$ cat src/rtl/scan_pkg.sv
// Shared types and defaults for the scan-test sequencer.
package scan_pkg;

  typedef enum logic [2:0] {
    IDLE,
    SHIFT_IN,
    CAPTURE,
    SHIFT_OUT,
    DONE
  } scan_state_e;

  localparam int          SCAN_CHAIN_LEN_DEF = 3;
  localparam logic [2:0]  SCAN_INV_MASK_DEF  = 3'b010;
  localparam int          ERRCNT_W           = 8;

endpackage

$ cat src/rtl/scan_resp_reg.sv
// Response capture register: per-bit load with de-inversion, plus a registered masked compare.
module scan_resp_reg
  import scan_pkg::*;
#(
  parameter int                   CHAIN_LEN = SCAN_CHAIN_LEN_DEF,
  parameter logic [CHAIN_LEN-1:0] INV_MASK  = CHAIN_LEN'(SCAN_INV_MASK_DEF)
) (
  input  logic                 clk,
  input  logic                 n_reset,
  input  logic                 i_clear,
  input  logic [CHAIN_LEN-1:0] i_load_en,
  input  logic                 i_eval,
  input  logic                 i_scan_out,
  input  logic [CHAIN_LEN-1:0] i_expect,
  input  logic [CHAIN_LEN-1:0] i_care,
  output logic [CHAIN_LEN-1:0] o_captured,
  output logic                 o_pass
);

  logic [CHAIN_LEN-1:0] r_cap;
  logic [CHAIN_LEN-1:0] w_cap_next;
  logic                 r_pass;

  always_comb begin
    w_cap_next = r_cap;
    for (int i = 0; i < CHAIN_LEN; i++) begin
      if (i_load_en[i]) w_cap_next[i] = i_scan_out ^ INV_MASK[i];
    end
  end

  // pass is judged on the vector including the bit loaded this cycle
  always_ff @(posedge clk or negedge n_reset) begin
    if (!n_reset) begin
      r_cap  <= '0;
      r_pass <= 1'b0;
    end else if (i_clear) begin
      r_cap  <= '0;
      r_pass <= 1'b0;
    end else begin
      r_cap <= w_cap_next;
      if (i_eval) r_pass <= (((w_cap_next ^ i_expect) & i_care) == '0);
    end
  end

  assign o_captured = r_cap;
  assign o_pass     = r_pass;

endmodule

$ cat src/rtl/scan_test_ctrl.sv
// Scan-test sequencer: shift in, one capture clock, shift out, masked compare.
// Optional saturating failure counter on port err_cnt when SCAN_ERRCNT_EN is defined.
module scan_test_ctrl
  import scan_pkg::*;
#(
  parameter int                   CHAIN_LEN = SCAN_CHAIN_LEN_DEF,
  parameter logic [CHAIN_LEN-1:0] INV_MASK  = CHAIN_LEN'(SCAN_INV_MASK_DEF)
) (
  input  logic                 clk,
  input  logic                 n_reset,
  input  logic                 start,
  input  logic [CHAIN_LEN-1:0] pattern,
  input  logic [CHAIN_LEN-1:0] expect_v,
  input  logic [CHAIN_LEN-1:0] care,
  input  logic                 scan_out,
  output logic                 scan_in,
  output logic                 scan_mode,
  output logic                 busy,
  output logic                 done,
  output logic                 pass,
  output scan_state_e          o_dbg_state,
  output logic [CHAIN_LEN-1:0] captured
`ifdef SCAN_ERRCNT_EN
  ,
  output logic [ERRCNT_W-1:0]  err_cnt
`endif
);

  localparam int KW = $clog2(CHAIN_LEN + 1);

  // Handshake: start is accepted on any edge where the FSM is in IDLE or DONE; operands are
  // latched on that edge only. done is a one-cycle pulse; pass/captured hold until the next accept.
  scan_state_e          r_state;
  logic [KW-1:0]        r_k;
  logic [CHAIN_LEN-1:0] r_pattern;
  logic [CHAIN_LEN-1:0] r_expect;
  logic [CHAIN_LEN-1:0] r_care;
  logic                 r_scan_in;
  logic                 r_scan_mode;
  logic                 r_busy;
  logic                 r_done;

  logic                 w_accept;
  logic                 w_last;
  logic                 w_next_bit;
  logic [CHAIN_LEN-1:0] w_load_en;
  logic                 w_pass;

  assign w_accept = start && ((r_state == IDLE) || (r_state == DONE));
  assign w_last   = (r_k == KW'(CHAIN_LEN - 1));

  always_comb begin
    w_next_bit = 1'b0;
    for (int i = 1; i < CHAIN_LEN; i++) begin
      if (r_k == KW'(i - 1)) w_next_bit = r_pattern[i] ^ INV_MASK[i];
    end
  end

  always_comb begin
    w_load_en = '0;
    if (r_state == SHIFT_OUT) w_load_en[r_k] = 1'b1;
  end

  always_ff @(posedge clk or negedge n_reset) begin
    if (!n_reset) begin
      r_state     <= IDLE;
      r_k         <= '0;
      r_pattern   <= '0;
      r_expect    <= '0;
      r_care      <= '0;
      r_scan_in   <= 1'b0;
      r_scan_mode <= 1'b0;
      r_busy      <= 1'b0;
      r_done      <= 1'b0;
    end else begin
      r_done <= 1'b0;
      case (r_state)
        IDLE, DONE: begin
          if (w_accept) begin
            r_pattern   <= pattern;
            r_expect    <= expect_v;
            r_care      <= care;
            r_k         <= '0;
            r_state     <= SHIFT_IN;
            r_scan_mode <= 1'b1;
            r_busy      <= 1'b1;
            r_scan_in   <= pattern[0] ^ INV_MASK[0];
          end else begin
            r_state     <= IDLE;
            r_scan_mode <= 1'b0;
            r_scan_in   <= 1'b0;
          end
        end
        SHIFT_IN: begin
          if (w_last) begin
            r_state     <= CAPTURE;
            r_k         <= '0;
            r_scan_mode <= 1'b0;
            r_scan_in   <= 1'b0;
          end else begin
            r_k       <= r_k + 1'b1;
            r_scan_in <= w_next_bit;
          end
        end
        CAPTURE: begin
          r_state     <= SHIFT_OUT;
          r_k         <= '0;
          r_scan_mode <= 1'b1;
        end
        SHIFT_OUT: begin
          if (w_last) begin
            r_state     <= DONE;
            r_k         <= '0;
            r_done      <= 1'b1;
            r_busy      <= 1'b0;
            r_scan_mode <= 1'b0;
          end else begin
            r_k <= r_k + 1'b1;
          end
        end
        default: begin
          r_state     <= IDLE;
          r_k         <= '0;
          r_scan_mode <= 1'b0;
          r_scan_in   <= 1'b0;
          r_busy      <= 1'b0;
        end
      endcase
    end
  end

  scan_resp_reg #(
    .CHAIN_LEN (CHAIN_LEN),
    .INV_MASK  (INV_MASK)
  ) u_resp (
    .clk        (clk),
    .n_reset    (n_reset),
    .i_clear    (w_accept),
    .i_load_en  (w_load_en),
    .i_eval     ((r_state == SHIFT_OUT) && w_last),
    .i_scan_out (scan_out),
    .i_expect   (r_expect),
    .i_care     (r_care),
    .o_captured (captured),
    .o_pass     (w_pass)
  );

`ifdef SCAN_ERRCNT_EN
  logic [ERRCNT_W-1:0] r_err_cnt;

  always_ff @(posedge clk or negedge n_reset) begin
    if (!n_reset) r_err_cnt <= '0;
    else if (r_done && !w_pass && (r_err_cnt != {ERRCNT_W{1'b1}})) r_err_cnt <= r_err_cnt + 1'b1;
  end

  assign err_cnt = r_err_cnt;
`endif

  assign scan_in     = r_scan_in;
  assign scan_mode   = r_scan_mode;
  assign busy        = r_busy;
  assign done        = r_done;
  assign pass        = w_pass;
  assign o_dbg_state = r_state;

endmodule
$ cat config.mk
export PLATFORM = ihp-sg13g2
export DESIGN_NAME = scan_test_ctrl
export DESIGN_NICKNAME = d
export VERILOG_FILES = /design/src/rtl/scan_pkg.sv /design/src/rtl/scan_resp_reg.sv /design/src/rtl/scan_test_ctrl.sv
export SDC_FILE = /design/constraint.sdc
export NUM_CORES = 1
export LEC_CHECK = 0
export ABC_AREA = 1
export BUFFER_PORTS_ARGS = -buffer_cell sg13g2_buf_2
export CAP_MARGIN = 25
export CELL_PAD_IN_SITES_DETAIL_PLACEMENT = 1
export CELL_PAD_IN_SITES_GLOBAL_PLACEMENT = 1
export CORE_MARGIN = 20
export CORE_UTILIZATION = 45
export DETAILED_ROUTE_END_ITERATION = 16
export PLACE_DENSITY = 0.84
export SKIP_CTS_REPAIR_TIMING = 1
export SYNTH_ARGS = -nofsm -noshare
export SYNTH_HDL_FRONTEND = slang
export SYNTH_SLANG_ARGS = --single-unit
$ cat constraint.sdc
create_clock -name clk -period 1.48 [get_ports clk]
set_input_delay 0 -clock clk [delete_from_list [all_inputs] [get_ports clk]]
set_output_delay 0 -clock clk [all_outputs]
set_load 0.02 [all_outputs]
==> impl_metrics.json, run 1 <==
{
  "drtAntennaViolNets": 0,
  "ios": 24,
  "overflow": 0,
  "gp_congestion": 0.489,
  "synth_seq_cells": 20,
  "end_kind": "flop",
  "die-area_um2": 10600,
  "hold_class": "input pin to flop",
  "hold_violations": 0,
  "busiest_layer": "Metal2",
  "vias": 791,
  "die_height_um": 103,
  "drc_errors": 0,
  "rsz0062_at_grt": "no",
  "synth_cell_types": 23,
  "final_common_cell": "buf_2",
  "vdd_drop_max_mv": 7.56,
  "period_share_pct": 77.0,
  "use_metal3_pct": 7.32,
  "die_w_um": 103,
  "slew_viol_final": 0,
  "grt_use_total_pct": 5.10,
  "wl_um": 3710,
  "worstPathRequired_ns": 1.56,
  "vias_per_cell": 5.57,
  "post_dp_cell_area_um2": 2000,
  "finalClockSkew_ns": 0.00519,
  "p_leak_uw": 0.0855,
  "reg2reg_from": "o_dbg_state[1]$_DFFE_PN0P_",
  "maxCapViolCount": 0,
  "dr.pass1.iters": 4,
  "period_needed_ns": 1.14,
  "avgSynthCellArea_um2": 16.7,
  "core_um2": 3540,
  "nets": 157,
  "grt_pass1_wl_um": 5760,
  "portBuffers": 23,
  "setup_violations": 0,
  "yosys_warnings": 1,
  "wl_per_cell_um": 26.1,
  "ys_seq_area_share_pct": 55.2,
  "slew_headroom_pct": 90.6,
  "crit_top_cell": "nand2_1",
  "fmax_mhz": 877,
  "n_tap_cell": 0,
  "start_kind": "flop",
  "place_worst_setup_slack_ns": 0.396,
  "htreeDepth": 2,
  "cp_max_fo": 5,
  "reg2reg_depth": 9,
  "fin_util_pct": 60.5,
  "clockRootBuffer": "buf_2",
  "antenna_found_initial": 0,
  "arrival_ns": 1.22,
  "max_stage_delay_ns": 0.26,
  "most-common-layout-cells": "buf_2 (28), dfrbpq_1 (20), nand2_1 (18)",
  "syn_nets": 119,
  "syn_inst": 106,
  "drv_fanout": 0,
  "drive_gt1_share_pct": 30.3,
  "hp-start": "pattern[0]",
  "grt_use_metal4_pct": 0,
  "powerDensity_nw_per_um2": 940,
  "area_delta_synth_final_pct": 20.6,
  "fin_worst_hold_slack_ns": 0.00886,
  "grt_max_degree": 9,
  "cts_tree": "built",
  "grt_pass1_vias": 870,
  "path_class": "flop to flop",
  "fin_ws_ns": 0.340,
  "fin_area_um2": 2140,
  "holdPathEnd": "scan_in$_DFFE_PN0N_",
  "min_path_cells": 3,
  "globalRoutemetal2Util_pct": 13.9,
  "worstMarginPinSlew_ns": 0.235,
  "diodes": 0,
  "clk_pin_slew_worst_paths_ns": 0.06,
  "path_cells": "inv_4 -> nor2_2 -> nand4_1 -> nand2_1 -> nand2_1 -> nor2b_1 -> nor2b_1 -> nand3_1 -> nand2_1",
  "dr.first_iter.drc_count": 59,
  "rrSetupSlack_ns": 0.34,
  "cp_slowest_cell": "dfrbpq_1",
  "clkSinkCount": 20,
  "clk_latency_ns": 0.19,
  "cts_buffers": 5,
  "start_util_pct": 50.2,
  "dp_hpwl_um": 2910,
  "fin_tns_setup_ns": 0,
  "fp-row-count": 15,
  "outcome": "finished, final reports clean",
  "synthesis.area_um2": 1770,
  "clockBufferDepth": 2,
  "r2r-end": "u_resp.o_pass$_DFFE_PN0P_"
}
==> through the flow <==
stage | cells | total power, µW
floorplan | 106 | 1610
global placement | 131 | 1790
detailed placement | 131 | 1840
CTS | 136 | 2010
global route | 142 | 2130
finish | 142 | 2010
==> cells in the mapped netlist, drive strengths merged <==
master	instances	area, µm²
and2	2	18.1
o21ai	3	27.2
a22oi	1	10.8
nor2b	4	39.9
nand2b	2	18.1
mux2	5	90.7
nand2	22	174
nand4	1	10.9
a21oi	5	45.4
nor2	17	145
a21o	1	12.7
nand3b	2	25.4
dfrbpq	20	980
a221oi	1	14.5
inv	10	72.6
nand3	8	72.6
buf	2	16.3
==> worst max path at each step <==
stage,from,end,slack (ns),cells after the start
CTS,o_dbg_state[1]$_DFFE_PN0P_,u_resp.o_pass$_DFFE_PN0P_,0.37,9
finish,o_dbg_state[1]$_DFFE_PN0P_,u_resp.o_pass$_DFFE_PN0P_,0.34,9
detailed placement,o_dbg_state[1]$_DFFE_PN0P_,u_resp.o_pass$_DFFE_PN0P_,0.40,9
global route,scan_mode$_DFFE_PN0P_,u_resp.o_pass$_DFFE_PN0P_,0.25,10
global placement,o_dbg_state[1]$_DFFE_PN0P_,u_resp.o_pass$_DFFE_PN0P_,0.43,9
floorplan,o_dbg_state[1]$_DFFE_PN0P_,u_resp.o_pass$_DFFE_PN0P_,0.49,9
==> worst max-delay path: cells and delay by family, from the launching register on <==
kind	cells	cell delay [ns]
AND/OR/NAND/NOR	8	0.71
buffers and inverters	1	0.06
flip-flops	1	0.26
==> layer usage <==
| metal | wire, µm | part of all wire, % |
|---|---|---|
| Metal5 | 0 | 0 |
| Metal4 | 26 | 0.70 |
| Metal3 | 1390 | 38 |
| Metal2 | 2290 | 62 |
==> power breakdown <==
group / switching, µW / internal, µW
logic: 402 / 294
clock network: 109 / 67.1
registers: 102 / 1040
total: 613 / 1400
==> layout make-up <==
class	instances	area, µm²
timing repair buffer	33	336
clock buffer	5	45.4
multi-input combinational	74	706
sequential	20	980
inverter	10	72.6
fill	240	1400
==> kinds of logic (layout without fill, tap and decap cells) <==
| family | count (synthesis) | after routing | synth area share [%] |
|---|---|---|---|
| AO/OA/AOI/OAI | 11 | 11 | 6.24 |
| multiplexers | 5 | 5 | 5.11 |
| AND/OR/NAND/NOR | 58 | 58 | 28.4 |
| flip-flops | 20 | 20 | 55.2 |
| buffers and inverters | 12 | 48 | 5.01 |
==> flip-flops by register name, summed over array words and instances, names as in the netlist <==
register           flops
scan_in                1
r_pattern              2
u_resp.o_pass          1
scan_mode              1
o_dbg_state            2
r_k                    2
busy                   1
u_resp.o_captured      3
r_expect               3
done                   1
r_care                 3
Note: power is estimated with default switching activity, not from simulation.
==> run 2, diff against run 1 <==
--- a/config.mk
+++ b/config.mk
@@ -11,9 +11,9 @@
 export CELL_PAD_IN_SITES_DETAIL_PLACEMENT = 1
 export CELL_PAD_IN_SITES_GLOBAL_PLACEMENT = 1
 export CORE_MARGIN = 20
-export CORE_UTILIZATION = 45
+export CORE_UTILIZATION = 42
 export DETAILED_ROUTE_END_ITERATION = 16
-export PLACE_DENSITY = 0.84
+export PLACE_DENSITY = 0.79
 export SKIP_CTS_REPAIR_TIMING = 1
 export SYNTH_ARGS = -nofsm -noshare
 export SYNTH_HDL_FRONTEND = slang
==> constraint.sdc (replaced) <==
create_clock -name clk -period 1.05 [get_ports clk]
set_input_delay 0 -clock clk [delete_from_list [all_inputs] [get_ports clk]]
set_output_delay 0 -clock clk [all_outputs]
set_load 0.02 [all_outputs]
==> run 2 against run 1 <==
Total power grew 48%. Via count grew 9.6%. First-iteration DRC count down 15%. Final cell count is 11% higher. The flow now finishes with violations (setup timing). Largest cell class unchanged. Critical path type unchanged. Non-clock buffer count is 16 higher.
==> impl_metrics.json, run 2 (same netlist as run 1, synthesis figures left out) <==
{
  "hold_violations": 0,
  "ios": 24,
  "period_needed_ns": 1.05,
  "setup_violations": 1,
  "powerDensity_nw_per_um2": 1290,
  "fin_area_um2": 2310,
  "post_dp_cell_area_um2": 2030,
  "most-common-layout-cells": "buf_2 (30), nand2_1 (16), dfrbpq_1 (15), buf_1 (15)",
  "fp-row-count": 16,
  "clockRootBuffer": "buf_2",
  "arrival_ns": 1.13,
  "nets": 173,
  "path_class": "flop to flop",
  "start_util_pct": 45.3,
  "cp_max_fo": 4,
  "rrSetupSlack_ns": -0.002,
  "combPwrFrac_pct": 37.3,
  "end_kind": "flop",
  "cts_tree": "built",
  "dp_hpwl_um": 2750,
  "grt_pass1_vias": 871,
  "die_height_um": 105,
  "fin_ws_ns": -0.00180,
  "finalClockSkew_ns": 0.00493,
  "maxCapViolCount": 0,
  "portBuffers": 23,
  "clk_pin_slew_worst_paths_ns": 0.06,
  "die_w_um": 105,
  "rsz0062_at_grt": "yes",
  "fmax_mhz": 951,
  "drc_errors": 0,
  "worstMarginPinSlew_ns": 0.253,
  "die-area_um2": 11000,
  "dr.pass1.iters": 4,
  "num-fill-cells": 272,
  "grt_max_degree": 9,
  "vias_per_cell": 5.49,
  "n_tap_cell": 0,
  "vias": 867,
  "area_delta_synth_final_pct": 30.2,
  "p_int_uw": 2070,
  "fin_worst_hold_slack_ns": 0.0160,
  "p_switching_uw": 910,
  "wl_um": 3750,
  "htreeDepth": 2,
  "wl_per_cell_um": 23.7,
  "cts_buffers": 5,
  "slew_viol_final": 0,
  "vdd_drop_max_mv": 9.90,
  "multiInputGateArea_um2": 720,
  "diodes": 0,
  "worstPathRequired_ns": 1.13,
  "antenna_found_initial": 0,
  "clkPwrFrac_pct": 8.6,
  "dr.first_iter.drc_count": 50,
  "core_um2": 3920,
  "start_kind": "flop",
  "gp_congestion": 0.488,
  "overflow": 0,
  "clk_latency_ns": 0.19,
  "seq_power_share_pct": 54.1,
  "slew_headroom_pct": 89.9,
  "drtAntennaViolNets": 0,
  "grt_pass1_wl_um": 5530,
  "drv_fanout": 0,
  "period_share_pct": 100,
  "clockBufferDepth": 2,
  "clkSinkCount": 20,
  "seq_area_um2": 989,
  "final_common_cell": "buf_2",
  "p_sw_share_pct": 30.6,
  "grt_use_total_pct": 4.78,
  "violations": "setup timing",
  "p_leak_uw": 0.0992,
  "hold_class": "input pin to asynchronous set/reset pin",
  "drive_gt1_share_pct": 34.2,
  "outcome": "complete, but fails checks"
}
[run 2: cell count changes in the layout (fill, tap and decap cells not counted), sizes merged]
cell,previous run,this run
dlygate4sd3,6,9
buf,32,45
[run 2: layout make-up]
cell class / count / area share [%]
multi-input combinational: 74 / 31.2
clock buffer: 5 / 1.96
timing repair buffer: 49 / 20.9
inverter: 10 / 3.14
sequential: 20 / 42.8
[run 2: final timing paths]
| check | from | to | cells past startpoint |
|---|---|---|---|
| max | o_dbg_state[2]$_DFFE_PN0P_ | u_resp.o_pass$_DFFE_PN0P_ | 11 |
| min | n_reset | r_care[0]$_DFFE_PN0P_ | 1 |
| max reg2reg | o_dbg_state[2]$_DFFE_PN0P_ | u_resp.o_pass$_DFFE_PN0P_ | 11 |
| min reg2reg | r_pattern[1]$_DFFE_PN0P_ | r_pattern[1]$_DFFE_PN0P_ | 2 |
| max in group asynchronous | n_reset | busy$_DFFE_PN0P_ | 2 |
| min in group clk | start | r_k[0]$_DFFE_PN0P_ | 3 |
[run 2: power groups by stage]
| stage | clock [µW] | sequential, µW | combinational (µW) |
|---|---|---|---|
| after floorplan | 0 | 1660 | 600 |
| after global placement | 0 | 1610 | 952 |
| after detailed placement | 0 | 1620 | 980 |
| after CTS | 262 | 1600 | 986 |
| after global routing | 292 | 1640 | 1240 |
| final | 256 | 1610 | 1110 |
[run 2: per-layer routing]
metal   part of all wire (%)  GRT usage [%]  routed length [µm]
Metal5                     0              0                   0
Metal3                    40           7.24                1510
Metal2                    58           12.6                2170
Metal4                   1.8              0                  67
[run 2: through the flow]
stage	power (µW)	util [%]	worst slack [ns]	TNS, ns	instances
after detailed placement	2600	51.8	-0.00183	-0.00183	135
after global routing	3160	58.9	-0.0760	-0.0911	158
after floorplan	2270	-	0.0568	0	106
final	2980	58.9	-0.00180	-0.00180	158
after CTS	2850	52.9	-0.0256	-0.0256	140
after global placement	2560	51.8	0.0285	0	135
[run 2: worst max-delay path, stage by stage, from the launching register on]
cell	delay, ns
dfrbpq_2	0.22
inv_4	0.03
nand2_2	0.04
nor2_2	0.12
nand2_2	0.08
nand2_1	0.04
o21ai_1	0.07
nor2_1	0.10
nor2_2	0.06
nor2_2	0.05
nand3_1	0.07
nand2_1	0.04
==> run 3, diff against run 2 <==
--- a/config.mk
+++ b/config.mk
@@ -14,7 +14,6 @@
 export CORE_UTILIZATION = 42
 export DETAILED_ROUTE_END_ITERATION = 16
 export PLACE_DENSITY = 0.79
-export SKIP_CTS_REPAIR_TIMING = 1
 export SYNTH_ARGS = -nofsm -noshare
 export SYNTH_HDL_FRONTEND = slang
 export SYNTH_SLANG_ARGS = --single-unit
==> run 3 against run 2 <==
Worst setup slack gained 0.024 ns. Clock skew shrank 0.00097 ns. Via count shrank 1.0%. Highest routed layer unchanged. The run now ends clean. Combinational power is essentially flat. Largest power group unchanged. Critical endpoint unchanged. Core utilization is the same. Non-clock buffer count is the same. Global-route usage grew 0.21 points.
==> impl_metrics.json, run 3 (same netlist as run 1, synthesis figures left out) <==
{
  "vdd_drop_max_mv": 10.8,
  "most-common-layout-cells": "buf_2 (30), nand2_1 (16), dfrbpq_1 (15), buf_1 (15)",
  "outcome": "finished, final reports clean",
  "diodes": 0,
  "arrival_ns": 1.11,
  "die-area_um2": 11000,
  "path_class": "flop to flop",
  "wl_um": 3730,
  "clockBufferDepth": 2,
  "period_share_pct": 97.9,
  "period_needed_ns": 1.03,
  "fin_ws_ns": 0.0219,
  "clk_pin_slew_worst_paths_ns": 0.06,
  "antenna_found_initial": 0,
  "vias_per_cell": 5.43,
  "overflow": 0,
  "grt_pass1_wl_um": 5780,
  "grt_use_total_pct": 4.99,
  "drc_errors": 0,
  "core_um2": 3920,
  "seq_power_share_pct": 54.6,
  "slew_headroom_pct": 89.8,
  "htreeDepth": 2,
  "final_common_cell": "buf_2",
  "fin_area_um2": 2310,
  "p_int_uw": 2070,
  "portBuffers": 23,
  "start_util_pct": 45.3,
  "combPwrFrac_pct": 36.8,
  "end_kind": "flop",
  "fin_tns_setup_ns": 0,
  "dr.pass1.iters": 4,
  "die_height_um": 105,
  "p_leak_uw": 0.0988,
  "setup_violations": 0,
  "vias": 858,
  "clkSinkCount": 20,
  "multiInputGateArea_um2": 720,
  "finalClockSkew_ns": 0.00396,
  "place_worst_setup_slack_ns": -0.00183,
  "gp_congestion": 0.488,
  "clk_latency_ns": 0.19,
  "route.metal3.wl_um": 1500,
  "hold_class": "input pin to asynchronous set/reset pin",
  "hold_violations": 0,
  "area_delta_synth_final_pct": 30.2,
  "grt_pass1_vias": 898,
  "p_sw_share_pct": 30.2,
  "cp_max_fo": 4,
  "wl_per_cell_um": 23.6,
  "nets": 173,
  "slew_viol_final": 0,
  "wl_metal4_um": 102,
  "start_kind": "flop",
  "p_switching_uw": 893,
  "die_w_um": 105,
  "num-fill-cells": 272,
  "dr.first_iter.drc_count": 33,
  "clockRootBuffer": "buf_2",
  "cts_tree": "built",
  "cts_buffers": 5,
  "drt-metal2-wl_um": 2130,
  "drive_gt1_share_pct": 34.2,
  "drtAntennaViolNets": 0,
  "powerDensity_nw_per_um2": 1280,
  "worstPathRequired_ns": 1.13,
  "fmax_mhz": 973,
  "dp_hpwl_um": 2750,
  "rsz0062_at_grt": "yes",
  "grt_max_degree": 9,
  "maxCapViolCount": 0,
  "n_tap_cell": 0,
  "clkPwrFrac_pct": 8.7,
  "post_dp_cell_area_um2": 2030,
  "worstMarginPinSlew_ns": 0.256,
  "drv_fanout": 0,
  "seq_area_um2": 989,
  "ios": 24,
  "fp-row-count": 16,
  "fin_worst_hold_slack_ns": 0.0131
}
run 3: cell counts in the layout (fill, tap and decap cells not counted):
No cell type changed its count.
run 3: what timing repair did:
| item | CTS | global route |
|---|---|---|
| pin swaps | 0 | 5 |
| endpoints found under the hold margin | 9 | 0 |
| setup buffers | 0 | 9 |
| hold buffers | 9 | 0 |
| endpoints found under the setup margin | 1 | 1 |
| resized for setup | 4 | 5 |
run 3: final timing paths:
path | start | to | slack (ns) | cells after the start
worst min-delay path | n_reset | r_care[0]$_DFFE_PN0P_ | 0.01 | 1
max in group asynchronous | n_reset | o_dbg_state[2]$_DFFE_PN0P_ | 0.71 | 2
worst max-delay path | o_dbg_state[1]$_DFFE_PN0P_ | u_resp.o_pass$_DFFE_PN0P_ | 0.02 | 10
min in group clk | start | r_k[0]$_DFFE_PN0P_ | 0.07 | 3
worst min register to register | r_pattern[1]$_DFFE_PN0P_ | r_pattern[1]$_DFFE_PN0P_ | 0.31 | 2
worst max register to register | o_dbg_state[1]$_DFFE_PN0P_ | u_resp.o_pass$_DFFE_PN0P_ | 0.02 | 10
run 3: area by class of cell:
| class | count | area share [%] |
|---|---|---|
| flip-flops and latches | 20 | 42.8 |
| repair buffers | 49 | 20.9 |
| inverters | 10 | 3.14 |
| multi-input cells | 74 | 31.2 |
| clock buffers | 5 | 1.96 |
run 3: per-stage QoR:
step / std cells / util, % / power (µW)
after floorplan: 106 / - / 2270
after global placement: 135 / 51.8 / 2560
after detailed placement: 135 / 51.8 / 2600
after CTS: 149 / 56.9 / 2880
after global routing: 158 / 58.9 / 3140
final: 158 / 58.9 / 2960
run 3: worst max-delay path, stage by stage, from the launching register on:
cell and delay [ns]:
dfrbpq_2 0.23, nand2_2 0.06, nor2_2 0.12, nand2_2 0.08
nand2_1 0.04, o21ai_1 0.07, nor2_1 0.09, nor2_2 0.06
nor2_2 0.05, nand3_1 0.07, nand2_1 0.04
run 3: power groups by stage:
stage,clock [µW],combinational [µW],sequential [µW]
6_report,256,1090,1620
5_1_grt,287,1220,1640
4_1_cts,262,1010,1610
3_5_place_dp,0,980,1620
3_3_place_gp,0,952,1610
2_1_floorplan,0,600,1660
run 3: routing by layer:
metal	vias up	track usage (%)	part of all wire [%]
Metal1	466	-	-
Metal4	0	0	2.7
Metal2	380	13.7	57
Metal3	12	7.14	40
Metal5	-	0	0
